--- config.mk ---
export PLATFORM = ihp-sg13g2
export DESIGN_NAME = apb_slave_regfile
export DESIGN_NICKNAME = d
export VERILOG_FILES = /design/src/rtl/apb_pkg.sv /design/src/rtl/apb_wait_counter.sv /design/src/rtl/apb_slave_regfile.sv
export SDC_FILE = /design/constraint.sdc
export NUM_CORES = 1
export LEC_CHECK = 0
export ABC_AREA = 1
export BUFFER_PORTS_ARGS = -buffer_cell sg13g2_buf_1
export CAP_MARGIN = 20
export CORE_ASPECT_RATIO = 0.8
export CORE_MARGIN = 24
export CORE_UTILIZATION = 60
export DETAILED_ROUTE_END_ITERATION = 8
export GPL_TIMING_DRIVEN = 0
export PLACE_DENSITY = 0.87
export SETUP_SLACK_MARGIN = 0.4
export SYNTH_ARGS = -nofsm -noshare
export SYNTH_HDL_FRONTEND = slang
export SYNTH_HIERARCHICAL = 1
export SYNTH_SLANG_ARGS = --single-unit
--- constraint.sdc ---
create_clock -name Hclk -period 4 [get_ports Hclk]
set_input_delay 0.2 -clock Hclk [delete_from_list [all_inputs] [get_ports Hclk]]
set_output_delay 0.2 -clock Hclk [all_outputs]
set_load 0.03 [all_outputs]
--- src/rtl/apb_pkg.sv ---
// Shared definitions for the APB completer register file.
// Optional feature macro used by the top level: APB_SLVERR_EN.
package apb_pkg;

  localparam int APB_DATA_W   = 32;
  localparam int APB_WORD_LSB = 2;
  localparam int WAIT_CNT_W   = 4;

  typedef enum logic {
    ST_IDLE   = 1'b0,
    ST_ACCESS = 1'b1
  } apb_state_e;

endpackage

--- src/rtl/apb_wait_counter.sv ---
// Wait-state counter: loads a start value, counts down to zero, flags zero.
module apb_wait_counter
  import apb_pkg::*;
#(
  parameter int W = WAIT_CNT_W
) (
  input  logic         clk,
  input  logic         i_srst_n,
  input  logic         i_load,
  input  logic [W-1:0] i_load_val,
  input  logic         i_dec,
  output logic [W-1:0] o_count,
  output logic         o_zero
);

  logic [W-1:0] r_count;

  // Load has priority; decrement saturates at zero.
  always_ff @(posedge clk) begin
    if (!i_srst_n) begin
      r_count <= '0;
    end else if (i_load) begin
      r_count <= i_load_val;
    end else if (i_dec && (r_count != '0)) begin
      r_count <= r_count - 1'b1;
    end
  end

  assign o_count = r_count;
  assign o_zero  = (r_count == '0);

endmodule

--- src/rtl/apb_slave_regfile.sv ---
// APB completer with NUM_REGS 32-bit registers; the top index is a read-only
// count of completed transfers. Wait states are programmable.
// Macro APB_SLVERR_EN: when defined, bad accesses report Pslverr.
module apb_slave_regfile
  import apb_pkg::*;
#(
  parameter logic [31:0] BASE_ADDR   = 32'h0000_0000,
  parameter int          NUM_REGS    = 8,
  parameter int          WAIT_CYCLES = 0,
  parameter logic [31:0] RESET_VAL   = 32'h0
) (
  input  logic                  Hclk,
  input  logic                  Hrstn,
  input  logic                  Pselx,
  input  logic                  Penable,
  input  logic                  Pwrite,
  input  logic [31:0]           Paddr,
  input  logic [APB_DATA_W-1:0] Pwdata,
  output logic [APB_DATA_W-1:0] Prdata,
  output logic                  Pready,
  output logic                  Pslverr,
  output logic [APB_DATA_W-1:0] reg0_out
);

  localparam int IDX_W   = $clog2(NUM_REGS);
  localparam int RW_REGS = NUM_REGS - 1;
  localparam logic [IDX_W-1:0]      CNT_IDX   = IDX_W'(NUM_REGS - 1);
  localparam logic [WAIT_CNT_W-1:0] WAIT_LOAD = WAIT_CNT_W'(WAIT_CYCLES);

  apb_state_e r_state;
  apb_state_e w_state_next;

  logic                  r_write;
  logic [IDX_W-1:0]      r_idx;
  logic                  r_bad;
  logic [APB_DATA_W-1:0] r_regs [RW_REGS];
  logic [APB_DATA_W-1:0] r_xfer_cnt;

  logic                  w_addr_hit;
  logic [IDX_W-1:0]      w_idx;
  logic                  w_bad;
  logic                  w_setup;
  logic                  w_active;
  logic                  w_complete;
  logic                  w_cnt_zero;
  logic [WAIT_CNT_W-1:0] w_cnt;
  logic [APB_DATA_W-1:0] w_rd_word;

  // Base is aligned to the window size, so a hit is an upper-bit match.
  assign w_addr_hit = (Paddr[31:IDX_W+APB_WORD_LSB] == BASE_ADDR[31:IDX_W+APB_WORD_LSB])
                      && (Paddr[APB_WORD_LSB-1:0] == '0);
  assign w_idx      = Paddr[APB_WORD_LSB +: IDX_W];
  assign w_bad      = !w_addr_hit || (Pwrite && (w_idx == CNT_IDX));
  assign w_active   = Pselx && Penable;
  assign w_setup    = (r_state == ST_IDLE) && Pselx && !Penable;

  apb_wait_counter #(
    .W (WAIT_CNT_W)
  ) u_wait_counter (
    .clk        (Hclk),
    .i_srst_n   (Hrstn),
    .i_load     (w_setup),
    .i_load_val (WAIT_LOAD),
    .i_dec      ((r_state == ST_ACCESS) && w_active),
    .o_count    (w_cnt),
    .o_zero     (w_cnt_zero)
  );

  // State register.
  always_ff @(posedge Hclk) begin
    if (!Hrstn) begin
      r_state <= ST_IDLE;
    end else begin
      r_state <= w_state_next;
    end
  end

  // Next-state logic: leave ACCESS on completion or when the master aborts.
  always_comb begin
    w_state_next = r_state;
    case (r_state)
      ST_IDLE:   if (w_setup) w_state_next = ST_ACCESS;
      ST_ACCESS: if (!w_active || w_cnt_zero) w_state_next = ST_IDLE;
      default:   w_state_next = ST_IDLE;
    endcase
  end

  // Output logic: completion strobe.
  always_comb begin
    w_complete = (r_state == ST_ACCESS) && w_cnt_zero && w_active;
    Pready     = w_complete;
  end

  // Capture the transfer attributes in the setup phase; later bus changes are ignored.
  always_ff @(posedge Hclk) begin
    if (!Hrstn) begin
      r_write <= 1'b0;
      r_idx   <= '0;
      r_bad   <= 1'b0;
    end else if (w_setup) begin
      r_write <= Pwrite;
      r_idx   <= w_idx;
      r_bad   <= w_bad;
    end
  end

  // Read/write registers; write data is sampled on the completion edge.
  always_ff @(posedge Hclk) begin
    for (int i = 0; i < RW_REGS; i++) begin
      if (!Hrstn) begin
        r_regs[i] <= RESET_VAL;
      end else if (w_complete && r_write && !r_bad && (r_idx == IDX_W'(i))) begin
        r_regs[i] <= Pwdata;
      end
    end
  end

  // Completed-transfer counter, errored completions included; wraps naturally.
  always_ff @(posedge Hclk) begin
    if (!Hrstn) begin
      r_xfer_cnt <= '0;
    end else if (w_complete) begin
      r_xfer_cnt <= r_xfer_cnt + 32'd1;
    end
  end

  // Read mux over the register array plus the transfer counter.
  always_comb begin
    w_rd_word = r_xfer_cnt;
    for (int i = 0; i < RW_REGS; i++) begin
      if (r_idx == IDX_W'(i)) w_rd_word = r_regs[i];
    end
  end

  assign Prdata   = (w_complete && !r_write && !r_bad) ? w_rd_word : '0;
  assign reg0_out = r_regs[0];

`ifdef APB_SLVERR_EN
  assign Pslverr = r_bad && w_complete;
`else
  assign Pslverr = 1'b0;
`endif

endmodule

==> flow_metrics.py, run 1 <==
metrics = {
    "floorplan": {
        "initial_standard_cell_utilization_of_the_core": 0.616,
        "die_y_um": 226,
        "tapcell.inserted": 0,
        "placement_rows": 46,
        "floorplan_core_area_um2": 38700,
        "die_width_um": 271,
        "pin_count": 135,
        "dieArea_um2": 61300,
    },
    "sta": {
        "timing.final.crit_period_ns": 2.95,
        "hold_viol_final": 0,
        "fanout_violations": 0,
        "report.final.setup_viol": 0,
        "clock-skew-final_ns": 0.00906,
        "maxClockFrequency_mhz": 339,
        "unrepaired_setup_endpoints_after_global_routing": "no",
        "relSlewSlack": 0.864,
        "setup_tns_final_ns": 0,
        "worst_pin_slew_ns": 0.341,
        "min_period_over_period": 0.738,
        "finalMaxSlewViolations": 0,
    },
    "synth": {
        "synth.area.mux_share": 0.00228,
        "synth.ff_latch_count": 266,
        "synth_area_um2": 23900,
        "yosysTopAreaCell": "sg13g2_dfrbpq_1",
        "yosysSeqAreaShare": 0.546,
        "synth_compound_area_frac": 0.209,
        "synth.top_cell.area_share": 0.546,
        "post_synth_num_cell_types": 27,
        "post_synth.cell_area_avg_um2": 15.0,
        "synthSimpleGateAreaFrac": 0.169,
        "ys_warn_count": 5,
        "netlist_instances": 1596,
        "netlist_top_cells_area": "sg13g2_dfrbpq_1, sg13g2_o21ai_1, sg13g2_nand2_1",
        "post_synth_xor_area_fraction": 0.00122,
        "dominant_combinational_cell_family_by_area_after_synthesis": "compound AO/OA/AOI/OAI gates",
    },
    "routing": {
        "metal4_length_mm": 4.00,
        "routedWlPerCell_um": 26.9,
        "detail-route-antenna-nets": 0,
        "drt_first_pass_iters": 7,
        "route.layer.metal2.wl_mm": 28.0,
        "via_per_inst": 5.93,
        "detailedRoute.firstIterationViolations": 954,
        "metal3WireLength_mm": 25.6,
        "drc": 0,
        "route.vias.total": 12700,
        "wirelength_mm": 57.7,
    },
    "global_routing": {
        "grt_pass1_vias": 12500,
        "antenna_found_initial": 0,
        "grt_first_pass_wirelength_mm": 88.2,
        "grt_max_degree": 9,
        "grt_use_total": 0.123,
        "grt.overflow.total": 0,
    },
    "cts": {
        "tritoncts": "built",
        "clock_net_sink_count": 266,
        "cts-buffers-inserted": 43,
        "cts-root-buf": "sg13g2_buf_8",
        "clk_pin_slew_worst_paths_ns": 0.03,
        "ctsHoldBuffers": 0,
        "clock_latency_reported_for_the_late_side_of_the_worst_skew_pair_ns": 0.31,
        "cts_htree_levels": 3,
        "post_cts.repair.setup_buffers": 0,
        "postCtsResizedCells": 0,
        "max-clock-path-buffers": 3,
    },
    "placement": {
        "placed_cells_incl_taps": 2094,
        "gp_congestion": 0.543,
        "port_buffers": 133,
        "post-dp-hpwl_mm": 46.5,
        "dpl-instance-area_um2": 27500,
    },
    "layout": {
        "layout.core_utilization": 0.763,
        "final-instance-count-excl-fill": 2144,
        "filler_cell_count": 1649,
        "final_nets": 2208,
        "drive_gt1_frac": 0.0289,
        "syn2layout_area_growth_pct": 23.8,
        "finish.instance_area_um2": 29600,
        "layout.cells.most_common": "sg13g2_buf_1",
        "diodes": 0,
        "mostFrequentLayoutCells": "sg13g2_buf_1, sg13g2_o21ai_1, sg13g2_nand2_1",
    },
    "hold_path": {
        "timing.hold.worst.start": "Paddr[3]",
        "min_path_type": "input port to register",
    },
    "pwr": {
        "worst_vdd_rail_ir_drop_v": 0.00400,
        "total_power_uw": 6440,
        "leakage_power_figure_uw": 0.755,
        "pwr_density_cell_nw_per_um2": 218,
    },
    "run_status": {
        "run_status": "finished clean",
    },
    "critical_path": {
        "timing.critical_path.from_type": "register",
        "critPathMaxFanout": 8,
        "worst-endpoint-arrival_ns": 2.75,
        "crit_path_end_kind": "output pin",
        "startpoint": "r_idx[0]",
        "critical_path_class": "register to output pin",
        "worst-endpoint-required_ns": 3.80,
        "r2r-start": "r_idx[0]",
    },
    "run": {
        "drv.max_cap_violation_count": 0,
    },
}
## through the flow
stage / hold WS (ns) / setup WS, ns
floorplan: 0.266 / 2.11
global placement: 0.275 / 1.74
detailed placement: 0.280 / 1.46
CTS: 0.0488 / 1.10
global route: 0.0487 / 0.828
finish: 0.0718 / 1.05
## layout make-up
type                       count  area [µm²]  share of cell area
multi-input combinational   1058        9100               0.308
tie                          271        1970              0.0666
timing repair buffer         230        1670              0.0565
sequential                   266       13000               0.441
clock buffer                  50        2070              0.0701
buffer                       135         980              0.0332
inverter                     134         735              0.0249
## registers in the layout, indices dropped and copies added (netlist names)
name                    count
r_state                     1
r_idx                       3
r_bad                       1
r_write                     1
r_xfer_cnt                 32
r_regs                    224
u_wait_counter/o_count      4
## metal layers
layer | track usage | share of wire
Metal2 | 0.300 | 0.49
Metal4 | 0.00555 | 0.069
Metal5 | 0 | 0.00038
Metal3 | 0.197 | 0.44
## worst max-delay path, stage by stage, from the launching register on
cell	delay, ns
sg13g2_dfrbpq_1	0.16
sg13g2_buf_1	0.12
sg13g2_inv_1	0.12
sg13g2_buf_1	0.23
sg13g2_nor2_1	0.10
sg13g2_nand2_1	0.04
sg13g2_buf_1	0.15
sg13g2_buf_1	0.14
sg13g2_buf_1	0.18
sg13g2_buf_1	0.15
sg13g2_buf_1	0.21
sg13g2_a21oi_1	0.15
sg13g2_a21oi_1	0.13
sg13g2_o21ai_1	0.12
sg13g2_a21o_1	0.15
sg13g2_a21oi_1	0.09
sg13g2_buf_1	0.18
## cell usage after synthesis
library cell,instances
sg13g2_a21o_1,29
sg13g2_a21oi_1,185
sg13g2_and2_1,1
sg13g2_buf_1,135
sg13g2_dfrbpq_1,266
sg13g2_inv_1,131
sg13g2_inv_2,3
sg13g2_mux2_1,3
sg13g2_nand2_1,288
sg13g2_nand2_2,2
sg13g2_nand2b_1,4
sg13g2_nand3_1,13
sg13g2_nand3b_1,1
sg13g2_nand4_1,10
sg13g2_nor2_1,114
sg13g2_nor2_2,1
sg13g2_nor2b_1,34
sg13g2_nor2b_2,1
sg13g2_nor3_1,33
sg13g2_nor3_2,5
sg13g2_nor4_1,8
sg13g2_o21ai_1,323
sg13g2_or4_1,1
sg13g2_tiehi,2
sg13g2_tielo,1
sg13g2_xnor2_1,1
sg13g2_xor2_1,1
## final timing paths
path / end / slack, ns / cells past startpoint
max: Prdata[13] / 1.05 / 16
min: r_idx[1] / 0.07 / 3
max reg2reg: r_regs[0][50] / 1.71 / 14
min reg2reg: r_regs[1][60] / 0.29 / 2
## where the power goes
group | internal, µW | switching, µW | total (µW)
Clock | 1650 | 827 | 2470
Combinational | 96.7 | 257 | 354
Sequential | 3610 | 3.52 | 3620
## cell families after synthesis
family | Yosys count
other cells | 3
mux | 3
simple gates | 516
compound gates | 537
xor+xnor | 2
buf+inv | 269
flops | 266
Power figures use the tool's default switching activity.
==> inputs of run 2 (changes only) <==
- CORE_UTILIZATION: 60 -> 59
- PLACE_DENSITY: 0.87 -> 0.86
- clock period: 4 -> 2.8 ns (I/O delays scaled with it)
==> run 2 against run 1 <==
  * Core utilization about the same
  * Clock power is 43% higher
  * Largest power group unchanged
  * First-iteration DRC count shrank 2.7%
  * Cell count about the same
==> flow_metrics.py, run 2 (synthesized netlist as in run 1, its figures left out) <==
metrics = {
    "run_status": {
        "run_status": "finished clean",
    },
    "placement": {
        "placed_cells_incl_taps": 2094,
        "port_buffers": 133,
        "post-place-ws_ns": 0.247,
        "gp_congestion": 0.518,
        "post-dp-hpwl_mm": 45.9,
    },
    "sta": {
        "maxClockFrequency_mhz": 437,
        "clock-skew-final_ns": 0.00688,
        "final.setup.worst_slack_ns": 0.513,
        "fanout_violations": 0,
        "finalMaxSlewViolations": 0,
        "setup_tns_final_ns": 0,
        "timing.final.crit_period_ns": 2.29,
        "min_period_over_period": 0.817,
        "hold_viol_final": 0,
        "worst_pin_slew_ns": 0.310,
        "unrepaired_setup_endpoints_after_global_routing": "yes",
        "report.final.setup_viol": 0,
        "relSlewSlack": 0.876,
    },
    "critical_path": {
        "worst-endpoint-required_ns": 2.66,
        "critPathMaxFanout": 8,
        "cp.buffers_inverters": 9,
        "crit_path_end_kind": "output pin",
        "cp_cell_sequence": "buf_2, inv_2, buf_8, nor2_2, nand2_1, buf_2, buf_2, buf_4, buf_2, buf_4, a21oi_1, a21oi_2, o21ai_1, a21o_1, a21oi_1, buf_2",
        "worst_path_most_repeated_cell": "sg13g2_buf_2",
        "path_delay_family": "buffers and inverters",
        "critical_path_class": "register to output pin",
        "worst-endpoint-arrival_ns": 2.15,
        "worst_path_max_delay_cell": "sg13g2_dfrbpq_1",
        "crit_path_max_incr_delay_ns": 0.17,
        "timing.critical_path.from_type": "register",
    },
    "routing": {
        "detail-route-antenna-nets": 0,
        "route.layer.metal2.wl_mm": 28.4,
        "wirelength_mm": 58.4,
        "routedWlPerCell_um": 27.2,
        "drc": 0,
        "route.vias.total": 12800,
        "metal4_length_mm": 4.09,
        "metal3WireLength_mm": 25.9,
        "detailedRoute.firstIterationViolations": 928,
        "drt_first_pass_iters": 5,
        "via_per_inst": 5.96,
    },
    "run": {
        "drv.max_cap_violation_count": 0,
    },
    "pwr": {
        "worst_vdd_rail_ir_drop_v": 0.0107,
        "leakage_power_figure_uw": 0.759,
        "pwr_density_cell_nw_per_um2": 310,
    },
    "layout": {
        "final-instance-count-excl-fill": 2146,
        "diodes": 0,
        "largest_register": "r_regs",
        "layout.cells.most_common": "sg13g2_o21ai_1",
        "mostFrequentLayoutCells": "sg13g2_o21ai_1, sg13g2_buf_1, sg13g2_nand2_1",
        "final_nets": 2210,
        "syn2layout_area_growth_pct": 24.9,
        "layout.core_utilization": 0.763,
        "largest_register_ff_count": 224,
        "drive_gt1_frac": 0.0615,
    },
    "cts": {
        "clock_net_sink_count": 266,
        "cts-buffers-inserted": 43,
        "clk_pin_slew_worst_paths_ns": 0.03,
        "cts_htree_levels": 3,
        "cts-root-buf": "sg13g2_buf_8",
        "max-clock-path-buffers": 3,
        "tritoncts": "built",
        "clock_latency_reported_for_the_late_side_of_the_worst_skew_pair_ns": 0.31,
    },
    "floorplan": {
        "floorplan_core_area_um2": 39100,
        "dieArea_um2": 62200,
        "tapcell.inserted": 0,
        "die_width_um": 273,
        "initial_standard_cell_utilization_of_the_core": 0.611,
        "placement_rows": 46,
        "pin_count": 135,
        "die_y_um": 228,
    },
    "global_routing": {
        "routing_layer_with_the_top_usage_in_global_route": "Metal2",
        "metal3_usage": 0.193,
        "metal2_resource_use_gr": 0.300,
        "grt_pass1_vias": 12500,
        "grt_max_degree": 9,
        "antenna_found_initial": 0,
        "grt_use_total": 0.122,
        "grtUsagemetal4": 0.00445,
        "grt_first_pass_wirelength_mm": 88.1,
        "grt.overflow.total": 0,
    },
    "hold_path": {
        "min_path_type": "input port to register",
    },
}
## run 2: cell count changes in the layout (fill, tap and decap cells not counted), sizes merged
cell	previous run	this run
buf	415	416
dlygate4sd3	0	1
## run 2: stage by stage
| stage | area [µm²] | hold WS, ns | power (µW) |
|---|---|---|---|
| final | 29800 | 0.0317 | 9230 |
| after global routing | 29800 | 0.00996 | 9390 |
| after CTS | 29700 | 0.00294 | 9180 |
| after detailed placement | 27500 | 0.279 | 5690 |
| after global placement | 26800 | 0.275 | 5640 |
| after floorplan | 25800 | 0.227 | 5500 |
## run 2: layer usage
layer	share of wire	up-vias
Metal1	-	6304
Metal2	0.49	5862
Metal3	0.44	626
Metal4	0.070	3
Metal5	0.00017	-
## run 2: cell type report
| cell class | count | area [µm²] |
|---|---|---|
| fillers | 1679 | 9250 |
| plain buffers | 135 | 1000 |
| flip-flops and latches | 266 | 13000 |
| inverters | 134 | 738 |
| tie cells | 271 | 1970 |
| clock buffers | 50 | 2070 |
| multi-input cells | 1058 | 9170 |
| repair buffers | 232 | 1830 |
## run 2: worst min-delay path: cells and delay by family
family | cells | cell delay, ns
buf+inv | 2 | 0.09
compound gates | 1 | 0.06
## run 2: worst paths after layout
| check | from | end | slack, ns | depth (start not counted) |
|---|---|---|---|---|
| min | Paddr[4] | r_idx[2] | 0.03 | 3 |
| max reg2reg | u_wait_counter/o_count[0] | r_xfer_cnt[20] | 0.62 | 14 |
| max | r_idx[0] | Prdata[8] | 0.51 | 16 |
| min reg2reg | r_regs[3][20] | r_regs[3][20] | 0.29 | 2 |
## run 2: timing repair
action,CTS,global route
gates resized for setup,31,50
endpoints found under the hold margin,1,0
endpoints found under the setup margin,32,31
setup buffers,1,0
hold buffers,1,0
pin swaps,6,9
## run 2: power by group
group          internal [µW]  switching [µW]  total [µW]
logic                    152             375         528
clock network           2350            1180        3540
registers               5160            5.28        5170
==> inputs of run 3 (changes only) <==
- clock period: 2.8 -> 2.2 ns (I/O delays scaled with it)
==> run 3 against run 2 <==
  * Total power up 31%
  * Sequential cell count is the same
  * Wire length grew 20%
  * Largest power group unchanged
==> flow_metrics.py, run 3 (synthesized netlist as in run 1, its figures left out) <==
metrics = {
    "sta": {
        "maxClockFrequency_mhz": 475,
        "unrepaired_setup_endpoints_after_global_routing": "yes",
        "clock-skew-final_ns": 0.0108,
        "relSlewSlack": 0.872,
        "timing.hold.ws_ns": 0.0362,
        "finalMaxSlewViolations": 0,
        "worst_pin_slew_ns": 0.321,
        "min_period_over_period": 0.956,
        "hold_viol_final": 0,
        "timing.final.crit_period_ns": 2.10,
        "report.final.setup_viol": 0,
        "fanout_violations": 0,
    },
    "routing": {
        "drt_first_pass_iters": 5,
        "via_per_inst": 6.47,
        "wirelength_mm": 70.1,
        "route.vias.total": 14300,
        "detailedRoute.firstIterationViolations": 1390,
        "detail-route-antenna-nets": 0,
        "drc": 0,
        "routedWlPerCell_um": 31.8,
    },
    "critical_path": {
        "r2r-end": "r_xfer_cnt[20]",
        "r2r-start": "u_wait_counter/o_count[1]",
        "critical_path_class": "register to output pin",
        "worst-endpoint-required_ns": 2.09,
        "worst-endpoint-arrival_ns": 1.99,
        "critPathMaxFanout": 8,
        "worst_r2r_path_depth": 14,
        "regToRegSetupSlack_ns": 0.41,
        "timing.critical_path.from_type": "register",
        "crit_path_end_kind": "output pin",
    },
    "global_routing": {
        "antenna_found_initial": 0,
        "metal3_usage": 0.206,
        "grt_first_pass_wirelength_mm": 97.7,
        "routing_layer_with_the_top_usage_in_global_route": "Metal2",
        "grt_max_degree": 9,
        "grt_pass1_vias": 13300,
        "metal2_resource_use_gr": 0.338,
        "grtUsagemetal4": 0.0163,
        "grt_use_total": 0.137,
        "grt.overflow.total": 0,
    },
    "layout": {
        "drive_gt1_frac": 0.167,
        "filler_cell_count": 1279,
        "final_nets": 2267,
        "largest_register": "r_regs",
        "seqCellArea_um2": 13000,
        "layout.cells.most_common": "sg13g2_o21ai_1",
        "mostFrequentLayoutCells": "sg13g2_o21ai_1, sg13g2_buf_1, sg13g2_nand2_1",
        "layout.core_utilization": 0.831,
        "largest_register_ff_count": 224,
        "multiInputGateArea_um2": 9840,
        "syn2layout_area_growth_pct": 36.0,
        "diodes": 0,
    },
    "floorplan": {
        "die_y_um": 228,
        "tapcell.inserted": 0,
        "initial_standard_cell_utilization_of_the_core": 0.611,
        "dieArea_um2": 62200,
        "pin_count": 135,
        "floorplan_core_area_um2": 39100,
        "placement_rows": 46,
        "die_width_um": 273,
    },
    "run_status": {
        "run_status": "finished clean",
    },
    "cts": {
        "tritoncts": "built",
        "clock_net_sink_count": 266,
        "cts-root-buf": "sg13g2_buf_8",
        "cts-buffers-inserted": 43,
        "clock_latency_reported_for_the_late_side_of_the_worst_skew_pair_ns": 0.31,
        "cts_htree_levels": 3,
        "clk_pin_slew_worst_paths_ns": 0.03,
        "max-clock-path-buffers": 3,
    },
    "hold_path": {
        "timing.hold.worst.start": "Hrstn",
        "timing.hold.worst_path_depth": 3,
        "hold-path-endpoint": "u_wait_counter/o_count[3]",
        "min_path_type": "input port to register",
    },
    "pwr": {
        "leakage_power_figure_uw": 0.704,
        "worst_vdd_rail_ir_drop_v": 0.00899,
        "pwr_density_cell_nw_per_um2": 371,
    },
    "placement": {
        "gp_congestion": 0.526,
        "post-dp-hpwl_mm": 46.0,
        "port_buffers": 133,
    },
    "run": {
        "drv.max_cap_violation_count": 0,
    },
}
-- run 3: cell type report --
type,count,area share
multi-input combinational,1058,0.303
clock buffer,50,0.0638
buffer,135,0.0436
sequential,266,0.402
timing repair buffer,289,0.103
inverter,134,0.0243
tie,271,0.0606
-- run 3: power by group --
group,switching (µW),internal [µW],total [µW]
logic,593,337,931
registers,7.85,6570,6580
clock network,1550,3000,4550
total,2160,9900,12100
-- run 3: per-layer routing --
| layer | wire [µm] | vias up |
|---|---|---|
| Metal5 | 190 | - |
| Metal1 | - | 6428 |
| Metal4 | 8790 | 32 |
| Metal3 | 28700 | 1140 |
| Metal2 | 32400 | 6660 |
-- run 3: what timing repair did --
action                                  in CTS  in global routing
resized for setup                          349                104
setup buffers                               37                 16
endpoints found under the setup margin     223                223
endpoints found under the hold margin        4                  1
pin swaps                                   82                 85
hold buffers                                 4                  2
-- run 3: worst max-delay path by stage --
stage / startpoint / cells after the start / to
floorplan: u_wait_counter/o_count[0] / 12 / r_xfer_cnt[19]
global placement: u_wait_counter/o_count[0] / 12 / Prdata[22]
detailed placement: r_idx[0] / 16 / Prdata[10]
CTS: r_idx[0] / 16 / Prdata[10]
global route: r_idx[0] / 15 / Prdata[7]
finish: r_idx[0] / 13 / Prdata[11]
-- run 3: worst max-delay path, cell delays in order (launching register included) --
cell,delay (ns)
sg13g2_dfrbpq_2,0.18
sg13g2_buf_8,0.09
sg13g2_nor2_2,0.11
sg13g2_buf_1,0.11
sg13g2_nand2_2,0.07
sg13g2_buf_4,0.10
sg13g2_buf_1,0.11
sg13g2_buf_1,0.18
sg13g2_nor2_1,0.12
sg13g2_a21oi_2,0.06
sg13g2_o21ai_1,0.18
sg13g2_a21o_1,0.19
sg13g2_a21oi_2,0.08
sg13g2_buf_8,0.09
-- run 3: per-stage QoR --
step	cell area (µm²)	power (µW)	instances	setup TNS, ns	worst slack [ns]
3_5_place_dp	27500	7240	2094	-3.62	-0.279
5_1_grt	32500	12200	2203	0	0.0116
4_1_cts	31700	11900	2185	0	0.188
3_3_place_gp	26800	7180	1997	0	0.0621
2_1_floorplan	25800	7000	1864	0	0.328
6_report	32500	12100	2203	0	0.0962
